<file path="config.mk">
export PLATFORM = ihp-sg13g2
export DESIGN_NAME = cronometro_ctrl_flat
export DESIGN_NICKNAME = d
export VERILOG_FILES = /design/src/rtl/cronometro_pkg.sv /design/src/rtl/cronometro_ctrl_if.sv /design/src/rtl/btn_debounce.sv /design/src/rtl/cronometro_ctrl.sv /design/src/flat_wrapper.sv
export SDC_FILE = /design/constraint.sdc
export NUM_CORES = 1
export LEC_CHECK = 0
export BUFFER_PORTS_ARGS = -buffer_cell sg13g2_buf_2
export CORE_MARGIN = 20
export CORE_UTILIZATION = 55
export CTS_BUF_LIST = sg13g2_buf_4
export DETAILED_ROUTE_END_ITERATION = 12
export PLACE_DENSITY = 0.78
export SYNTH_ARGS = -nofsm -noshare
export SYNTH_HDL_FRONTEND = slang
export SYNTH_SLANG_ARGS = --single-unit
</file>
<file path="constraint.sdc">
create_clock -name clk -period 3.5 [get_ports clk]
set_input_delay 0.175 -clock clk [delete_from_list [all_inputs] [get_ports clk]]
set_output_delay 0.175 -clock clk [all_outputs]
set_load 0.03 [all_outputs]
</file>
<file path="src/rtl/cronometro_pkg.sv">
// cronometro_pkg: shared state type, digit geometry and BCD step helper for the stopwatch.
package cronometro_pkg;

    typedef enum logic [1:0] {IDLE, RUN, PAUSE, LAP} crono_state_t;

    localparam int BCD_W      = 4;
    localparam int NUM_DIGITS = 4;

    // Returns {carry_out, next_digit}; the digit passes through unchanged without carry_in.
    function automatic logic [BCD_W:0] bcd_inc(input logic [BCD_W-1:0] d, input logic cin);
        return cin ? ((d == BCD_W'(9)) ? {1'b1, BCD_W'(0)} : {1'b0, d + BCD_W'(1)}) : {1'b0, d};
    endfunction

endpackage

</file>
<file path="src/rtl/cronometro_ctrl_if.sv">
// cronometro_ctrl_if: raw KEY inputs toward the controller and display/status outputs back.
interface cronometro_ctrl_if;

    logic        btn_start_n;
    logic        btn_lap_n;
    logic        btn_clear_n;
    logic [15:0] disp_bcd;
    logic        running;
    logic        lap_active;
    logic        ovf;
    logic        tick;

    modport master (
        output btn_start_n, btn_lap_n, btn_clear_n,
        input  disp_bcd, running, lap_active, ovf, tick
    );

    modport slave (
        input  btn_start_n, btn_lap_n, btn_clear_n,
        output disp_bcd, running, lap_active, ovf, tick
    );

endinterface

</file>
<file path="src/rtl/btn_debounce.sv">
// btn_debounce: 2-FF sync of an active-low button, level debounce, 1-cycle pulse on accepted press.
module btn_debounce #(
    parameter int DEBOUNCE_CYC = 1000000
) (
    input  logic clk,
    input  logic rst,
    input  logic btn_n,
    output logic press_pulse
);

    localparam int CW = $clog2(DEBOUNCE_CYC + 1);

    logic [1:0]    r_sync;
    logic          r_level;
    logic [CW-1:0] r_cnt;
    logic          w_diff;
    logic          w_done;

    assign w_diff = r_sync[1] != r_level;
    assign w_done = w_diff && r_cnt == CW'(DEBOUNCE_CYC - 1);

    // Sync stages reset to released so leaving reset never looks like a press.
    always_ff @(posedge clk or posedge rst) begin
        if (rst) begin
            r_sync      <= 2'b11;
            r_level     <= 1'b1;
            r_cnt       <= '0;
            press_pulse <= 1'b0;
        end else begin
            r_sync      <= {r_sync[0], btn_n};
            r_cnt       <= (w_diff && !w_done) ? r_cnt + CW'(1) : '0;
            r_level     <= w_done ? r_sync[1] : r_level;
            press_pulse <= w_done && !r_sync[1];
        end
    end

endmodule

</file>
<file path="src/rtl/cronometro_ctrl.sv">
// cronometro_ctrl: stopwatch FSM, tick prescaler, 4-digit BCD count with lap latch and overflow flag.
module cronometro_ctrl
    import cronometro_pkg::*;
#(
    parameter int TICK_DIV     = 500000,
    parameter int DEBOUNCE_CYC = 1000000
) (
    input logic               clk,
    input logic               rst,
    cronometro_ctrl_if.slave  bus
);

    localparam int PW = $clog2(TICK_DIV);
    localparam int CW = BCD_W * NUM_DIGITS;

    crono_state_t      r_state;
    crono_state_t      w_next;
    logic [PW-1:0]     r_presc;
    logic [CW-1:0]     r_count;
    logic [CW-1:0]     r_latch;
    logic [CW-1:0]     r_disp;
    logic              r_ovf;
    logic [CW-1:0]     w_count_inc;
    logic [NUM_DIGITS:0] w_carry;
    logic              w_live;
    logic              w_tick;
    logic              w_start;
    logic              w_lap;
    logic              w_clear;
    logic              w_to_idle;
    logic              w_take_lap;

    btn_debounce #(.DEBOUNCE_CYC(DEBOUNCE_CYC)) u_start (.clk(clk), .rst(rst), .btn_n(bus.btn_start_n), .press_pulse(w_start));
    btn_debounce #(.DEBOUNCE_CYC(DEBOUNCE_CYC)) u_lap   (.clk(clk), .rst(rst), .btn_n(bus.btn_lap_n),   .press_pulse(w_lap));
    btn_debounce #(.DEBOUNCE_CYC(DEBOUNCE_CYC)) u_clear (.clk(clk), .rst(rst), .btn_n(bus.btn_clear_n), .press_pulse(w_clear));

    assign w_live  = r_state == RUN || r_state == LAP;
    assign w_tick  = w_live && r_presc == PW'(TICK_DIV - 1);

    assign w_carry[0] = 1'b1;
    for (genvar g = 0; g < NUM_DIGITS; g++) begin : g_dig
        assign {w_carry[g+1], w_count_inc[g*BCD_W +: BCD_W]} = bcd_inc(r_count[g*BCD_W +: BCD_W], w_carry[g]);
    end

    // Start outranks everything; clear only matters in PAUSE, so lap acts in RUN/LAP unless start is present.
    always_comb begin
        w_next = r_state;
        case (r_state)
            IDLE:    w_next = w_start ? RUN : IDLE;
            RUN:     w_next = w_start ? PAUSE : w_lap ? LAP : RUN;
            LAP:     w_next = w_start ? PAUSE : w_lap ? RUN : LAP;
            PAUSE:   w_next = w_start ? RUN : w_clear ? IDLE : PAUSE;
            default: w_next = IDLE;
        endcase
    end

    assign w_to_idle  = r_state == PAUSE && w_next == IDLE;
    assign w_take_lap = r_state == RUN && w_next == LAP;

    always_ff @(posedge clk or posedge rst) begin
        if (rst) begin
            r_state <= IDLE;
            r_presc <= '0;
            r_count <= '0;
            r_latch <= '0;
            r_disp  <= '0;
            r_ovf   <= 1'b0;
        end else begin
            r_state <= w_next;
            r_presc <= (r_state == IDLE || w_to_idle) ? '0 : w_live ? (w_tick ? '0 : r_presc + PW'(1)) : r_presc;
            r_count <= w_to_idle ? '0 : w_tick ? w_count_inc : r_count;
            r_ovf   <= !w_to_idle && (r_ovf || (w_tick && w_carry[NUM_DIGITS]));
            r_latch <= w_take_lap ? r_count : r_latch;
            r_disp  <= (r_state == LAP) ? r_latch : r_count;
        end
    end

    assign bus.disp_bcd   = r_disp;
    assign bus.running    = w_live;
    assign bus.lap_active = r_state == LAP;
    assign bus.ovf        = r_ovf;
    assign bus.tick       = w_tick;

endmodule

</file>
<file path="src/flat_wrapper.sv">
// flat-port wrapper written by rule: the top's interface ports become plain ports
module cronometro_ctrl_flat import cronometro_pkg::*;
#(
    parameter int TICK_DIV     = 500000,
    parameter int DEBOUNCE_CYC = 1000000
)
  (clk, rst, bus_btn_start_n, bus_btn_lap_n, bus_btn_clear_n, bus_disp_bcd, bus_running, bus_lap_active, bus_ovf, bus_tick);
  cronometro_ctrl_if bus_i ();
  input logic clk;
  input logic rst;
  input wire logic [$bits(bus_i.btn_start_n)-1:0] bus_btn_start_n;
  input wire logic [$bits(bus_i.btn_lap_n)-1:0] bus_btn_lap_n;
  input wire logic [$bits(bus_i.btn_clear_n)-1:0] bus_btn_clear_n;
  output wire logic [$bits(bus_i.disp_bcd)-1:0] bus_disp_bcd;
  output wire logic [$bits(bus_i.running)-1:0] bus_running;
  output wire logic [$bits(bus_i.lap_active)-1:0] bus_lap_active;
  output wire logic [$bits(bus_i.ovf)-1:0] bus_ovf;
  output wire logic [$bits(bus_i.tick)-1:0] bus_tick;
  assign bus_i.btn_start_n = bus_btn_start_n;
  assign bus_i.btn_lap_n = bus_btn_lap_n;
  assign bus_i.btn_clear_n = bus_btn_clear_n;
  assign bus_disp_bcd = bus_i.disp_bcd;
  assign bus_running = bus_i.running;
  assign bus_lap_active = bus_i.lap_active;
  assign bus_ovf = bus_i.ovf;
  assign bus_tick = bus_i.tick;
  cronometro_ctrl #(.TICK_DIV(TICK_DIV), .DEBOUNCE_CYC(DEBOUNCE_CYC)) u_core (.clk(clk), .rst(rst), .bus(bus_i));
endmodule
</file>
==> results.yml, run 1 <==
route:
  finalWirelength_mm: 18.0
  drt_iter0_markers: 280
  wl_metal2_mm: 10.1
  wl_per_cell_um: 23.5
  drt_first_pass_iters: 4
  metal3_length_mm: 7.40
  postRouteAntennaNets: 0
  drc_errors: 0
  dr_total_vias: 4892
  metal4_length_um: 575
  viasPerCell: 6.39
worst_setup_path:
  crit_fanout: 8
  worstSetupEndpointType: "register"
  worst_ep_arrival_time_ns: 2.19
  slowest_stage: "nand4_1"
  rrSetupSlack_ns: 1.58
  required_ns: 3.77
  crit_top_cell: "buf_1"
  criticalPathCategory: "register to register"
  path_cells: "nand3_1, nor2_2, buf_1, nand4_1, buf_1, buf_1, or3_1, a21oi_1"
  critical-path-max-stage-delay_ns: 0.31
  startpoint_type: "register"
timing:
  timing.hold.ws_ns: 0.102
  max_freq_mhz: 521
  finalHoldViolations: 0
  min_period_ns: 1.92
  fanout_violations: 1
  finalCritPeriodShare: 0.549
  rsz0062_at_grt: "false"
  finalSetupTns_ns: 0
  tightest_slew_ns: 0.360
  finalClockSkew_ns: 0.0125
  slew_viol_final: 0
  finalWorstSetupSlack_ns: 1.58
  setup_viol_count_final: 0
  max_slew_margin: 0.856
finish:
  fillers: 1111
  synthToLayoutAreaGrowth_pct: 6.43
  drive_gt1_frac: 0.112
  final_common_cell: "dfrbpq_1"
  antenna_cells: 0
  final_cell_mix: "142 x dfrbpq_1, 84 x nor2_1, 49 x nand2_1, 49 x buf_4, 46 x inv_1"
  layout.cells.non_filler: 766
  fin_nets: 759
clock_network:
  cts_max_level: 5
  root_buffer: "buf_4"
  cts-buffers-inserted: 49
  cts.sinks: 142
  cts_setup_buffers: 0
  cts.path.max_buffers: 3
  clk_latency_ns: 0.39
  cts.clk_slew.worst_paths_ns: 0.04
  tritoncts: "built"
  ctsHoldBuffers: 3
  cts_resized: 0
die:
  die_height_um: 191
  die-area_um2: 36600
  fp-row-count: 39
  nWellTaps: 0
  boundaryPins: 25
  die_x_um: 191
  core-area_um2: 22300
  start_util: 0.566
synthesis:
  postSynthAreaPerCell_um2: 18.6
  netlist_area_um2: 12600
  syn_nets: 684
  synth_top_area_share: 0.552
  yosys_warnings: 1
  synth_top_area_cell: "dfrbpq_1"
  ys_ff_latch: 142
  synth_area_leaders: "dfrbpq_1 55%, nor2_1 4.8%, mux2_1 4.6%"
  synthCells: 679
  synth_cell_types: 33
  seq_area_frac_synth: 0.552
global_routing:
  grt_first_pass_wirelength_mm: 30.2
  use_metal4: 0
  grt_pass1_vias: 4971
  grtUsageTotal: 0.0687
  metal2_usage: 0.185
  metal3_usage: 0.0993
  busiest_layer: "Metal2"
  grt_max_degree: 17
  antenna_found_initial: 0
  overflow: 0
run:
  max_cap_violations: 0
place:
  place.gp.congestion: 0.472
  dp.cells: 700
  pre_cts_ws_ns: 1.62
  portBuffers: 24
  dpl.hpwl_mm: 13.1
power:
  ir_worst_vdd_mv: 4.45
  power.density_nw_per_um2: 238
  p_leak_nw: 620
  p_total_mw: 3.20
status:
  violations: "fanout limit"
  outcome: "finished with violations"
worst_hold_path:
  hp-class: "primary input to async pin"
## cell families after synthesis
kind of cell | count (synthesis) | synth area share
AO/OA/AOI/OAI | 57 | 0.0426
XOR/XNOR | 68 | 0.0783
buffers and inverters | 77 | 0.0573
flip-flops | 142 | 0.552
multiplexers | 32 | 0.0460
AND/OR/NAND/NOR | 303 | 0.224
## critical path: cells and delay by family, from the launching register on
kind / cells / cell delay, ns
compound gates: 1 / 0.08
flops: 1 / 0.25
simple gates: 4 / 0.95
buf+inv: 3 / 0.52
## synthesized netlist by cell type
| cell | count |
|---|---|
| nand3_1 | 38 |
| nor2_1 | 84 |
| a21o_1 | 2 |
| nor3_1 | 15 |
| or3_1 | 7 |
| nor3_2 | 6 |
| nand3b_1 | 1 |
| inv_1 | 32 |
| nand2_2 | 1 |
| nor2_2 | 1 |
| and4_1 | 8 |
| nor4_2 | 5 |
| buf_1 | 15 |
| nor4_1 | 9 |
| xor2_1 | 37 |
| a221oi_1 | 1 |
| mux2_1 | 32 |
| a21oi_1 | 17 |
| nand2_1 | 49 |
| nand2b_1 | 11 |
| xnor2_1 | 31 |
| o21ai_1 | 33 |
| and3_1 | 8 |
| buf_8 | 10 |
| and2_1 | 11 |
| a22oi_1 | 4 |
| nand4_1 | 29 |
| nor2b_1 | 6 |
| buf_4 | 4 |
| or4_1 | 7 |
| or2_1 | 7 |
| buf_2 | 16 |
| dfrbpq_1 | 142 |
## stage by stage
stage,utilization,cell area [um2]
2_1_floorplan,-,12600
3_3_place_gp,0.565,12600
3_5_place_dp,0.565,12600
4_1_cts,0.602,13400
5_1_grt,0.602,13400
6_report,0.602,13400
## worst paths after layout
| path | start | to | depth (start not counted) |
|---|---|---|---|
| min in group clk | u_core.u_start.r_sync[0] | u_core.u_start.r_sync[1] | 0 |
| max in group asynchronous | rst | u_core.r_latch[11] | 6 |
| min reg2reg | u_core.u_start.r_sync[0] | u_core.u_start.r_sync[1] | 0 |
| max | u_core.r_presc[0] | u_core.r_count[2] | 8 |
| min | rst | u_core.u_clear.r_cnt[2] | 2 |
| max reg2reg | u_core.r_presc[0] | u_core.r_count[2] | 8 |
## routing by layer
layer | vias up | part of all wire
Metal5 | - | 0
Metal4 | 0 | 0.032
Metal3 | 107 | 0.41
Metal2 | 2213 | 0.56
Metal1 | 2572 | -
## report_power, final
group | switching, mW | total, mW | internal [mW]
logic | 0.0310 | 0.0440 | 0.0129
clock network | 0.423 | 0.946 | 0.522
registers | 0.00684 | 2.21 | 2.20
## sequential cells by signal, summed over array words and instances (netlist names)
name and flops:
u_core.r_state 2, u_core.u_start.r_level 1, u_core.r_presc 19, u_core.bus.disp_bcd 16
u_core.u_clear.press_pulse 1, u_core.u_lap.r_level 1, u_core.u_start.r_sync 2, u_core.r_latch 16
u_core.u_lap.r_cnt 20, u_core.u_clear.r_level 1, u_core.bus.ovf 1, u_core.u_lap.r_sync 2
u_core.u_start.press_pulse 1, u_core.u_start.r_cnt 20, u_core.u_lap.press_pulse 1, u_core.u_clear.r_cnt 20
u_core.u_clear.r_sync 2, u_core.r_count 16
## area by class of cell
cell class                      count  area, um2  area share
Timing Repair Buffer               69        572      0.0426
Sequential cell                   142       6960       0.518
Multi-Input combinational cell    460       4930       0.367
Inverter                           32        174      0.0130
Clock buffer                       49        711      0.0530
Clock inverter                     14       76.2     0.00568
Power figures use the tool's default switching activity.
==> run 2, diff against run 1 <==
--- a/config.mk
+++ b/config.mk
@@ -10,7 +10,7 @@
 export CORE_UTILIZATION = 55
 export CTS_BUF_LIST = sg13g2_buf_4
 export DETAILED_ROUTE_END_ITERATION = 12
-export PLACE_DENSITY = 0.78
+export PLACE_DENSITY = 0.81
 export SYNTH_ARGS = -nofsm -noshare
 export SYNTH_HDL_FRONTEND = slang
 export SYNTH_SLANG_ARGS = --single-unit
==> constraint.sdc (replaced) <==
create_clock -name clk -period 1.6 [get_ports clk]
set_input_delay 0.08 -clock clk [delete_from_list [all_inputs] [get_ports clk]]
set_output_delay 0.08 -clock clk [all_outputs]
set_load 0.03 [all_outputs]
==> run 2 against run 1 <==
The run still ends with fanout limit unresolved; final cell count is 1.6% higher; register-to-register slack lost 1.4 ns; core utilization grew 0.54 points; via count rose by 0.72%; clock power increased by 120%; design area grew 0.89%.
==> results.yml, run 2 (synthesis results as in run 1) <==
worst_setup_path:
  r2r_cells: 6
  r2r_start: "u_core.u_start.r_cnt[1]"
  criticalPathCategory: "register to primary output"
  startpoint_type: "register"
  crit_fanout: 7
  rrSetupSlack_ns: 0.20
  worstSetupEndpointType: "primary output"
  reg2reg_to: "u_core.u_start.r_cnt[6]"
  required_ns: 1.52
  worst_ep_arrival_time_ns: 1.40
route:
  wl_per_cell_um: 23.8
  dr_total_vias: 4927
  drc_errors: 0
  viasPerCell: 6.33
  postRouteAntennaNets: 0
  drt_iter0_markers: 297
  finalWirelength_mm: 18.5
  drt_first_pass_iters: 4
timing:
  timing.hold.ws_ns: 0.0903
  fanout_violations: 1
  max_slew_margin: 0.812
  tightest_slew_ns: 0.471
  max_freq_mhz: 677
  finalHoldViolations: 0
  finalClockSkew_ns: 0.0167
  finalWorstSetupSlack_ns: 0.123
  setup_viol_count_final: 0
  min_period_ns: 1.48
  finalSetupTns_ns: 0
  finalCritPeriodShare: 0.923
  slew_viol_final: 0
  rsz0062_at_grt: "false"
global_routing:
  grt_pass1_vias: 4912
  antenna_found_initial: 0
  metal3_usage: 0.0983
  use_metal4: 0.00160
  grt_first_pass_wirelength_mm: 30.5
  overflow: 0
  grtUsageTotal: 0.0696
  busiest_layer: "Metal2"
  metal2_usage: 0.190
  grt_max_degree: 17
clock_network:
  tritoncts: "built"
  root_buffer: "buf_4"
  cts.sinks: 142
  cts.path.max_buffers: 3
  cts_max_level: 5
  clk_latency_ns: 0.39
  cts.clk_slew.worst_paths_ns: 0.04
  cts-buffers-inserted: 49
finish:
  final_cell_mix: "142 x dfrbpq_1, 84 x nor2_1, 51 x buf_4"
  final_common_cell: "dfrbpq_1"
  antenna_cells: 0
  fillers: 1079
  drive_gt1_frac: 0.120
  synthToLayoutAreaGrowth_pct: 7.38
  fin_nets: 771
  reg_top3: "u_core.u_clear.r_cnt x20, u_core.u_lap.r_cnt x20, u_core.u_start.r_cnt x20"
worst_hold_path:
  hp-class: "primary input to async pin"
die:
  die_height_um: 191
  die-area_um2: 36600
  start_util: 0.566
  die_x_um: 191
  nWellTaps: 0
  boundaryPins: 25
  core-area_um2: 22300
  fp-row-count: 39
place:
  portBuffers: 24
  place.gp.congestion: 0.478
  dpl.hpwl_mm: 13.3
  pre_cts_ws_ns: 0.116
power:
  p_total_mw: 6.99
  p_leak_nw: 620
  ir_worst_vdd_mv: 4.10
  power.density_nw_per_um2: 516
run:
  max_cap_violations: 0
status:
  outcome: "finished with violations"
  violations: "fanout limit"
-- run 2: cell count changes in the layout (fill, tap and decap cells not counted), sizes merged --
cell / previous run / this run
buf: 115 / 127
-- run 2: where the power goes --
group | internal [mW] | switching, mW | total, mW
Clock | 1.14 | 0.916 | 2.06
Combinational | 0.0320 | 0.0708 | 0.103
Sequential | 4.81 | 0.0152 | 4.83
-- run 2: worst max-delay path: stages (launching register included) --
cell and delay [ns]:
dfrbpq_1 0.26, nand3_1 0.24, nor4_2 0.22, and3_1 0.17, buf_2 0.12
-- run 2: worst max-delay path by stage --
stage	cells after the start	slack, ns	from	endpoint
floorplan	1	0.07	rst	u_core.bus.disp_bcd[0]
global placement	6	0.23	u_core.u_clear.r_cnt[0]	u_core.u_clear.r_cnt[13]
detailed placement	6	0.12	u_core.u_clear.r_cnt[0]	u_core.u_clear.r_cnt[19]
CTS	4	0.04	u_core.r_presc[0]	bus_tick
global route	4	0.003	u_core.r_presc[0]	bus_tick
finish	4	0.12	u_core.r_presc[0]	bus_tick
-- run 2: layer usage --
metal	routed length [um]	part of all wire
Metal5	55	0.0030
Metal4	703	0.038
Metal3	7420	0.40
Metal2	10300	0.56
-- run 2: repair_timing --
item	in CTS	in global routing
hold endpoints to repair	3	0
endpoints found under the setup margin	0	14
gates resized for setup	0	1
setup buffers	0	1
hold buffers	3	0
-- run 2: per-stage QoR --
step,utilization,instances,instance area [um2]
6_report,0.607,778,13500
5_1_grt,0.607,778,13500
4_1_cts,0.607,777,13500
3_5_place_dp,0.569,711,12700
3_3_place_gp,0.569,711,12700
2_1_floorplan,-,679,12600
-- run 2: area by class of cell --
class / instances / area [um2] / area share
clock buffer: 49 / 711 / 0.0525
clock inverter: 14 / 76.2 / 0.00563
inverter: 32 / 176 / 0.0130
multi-input combinational: 460 / 4940 / 0.365
sequential: 142 / 6960 / 0.514
timing repair buffer: 81 / 679 / 0.0501
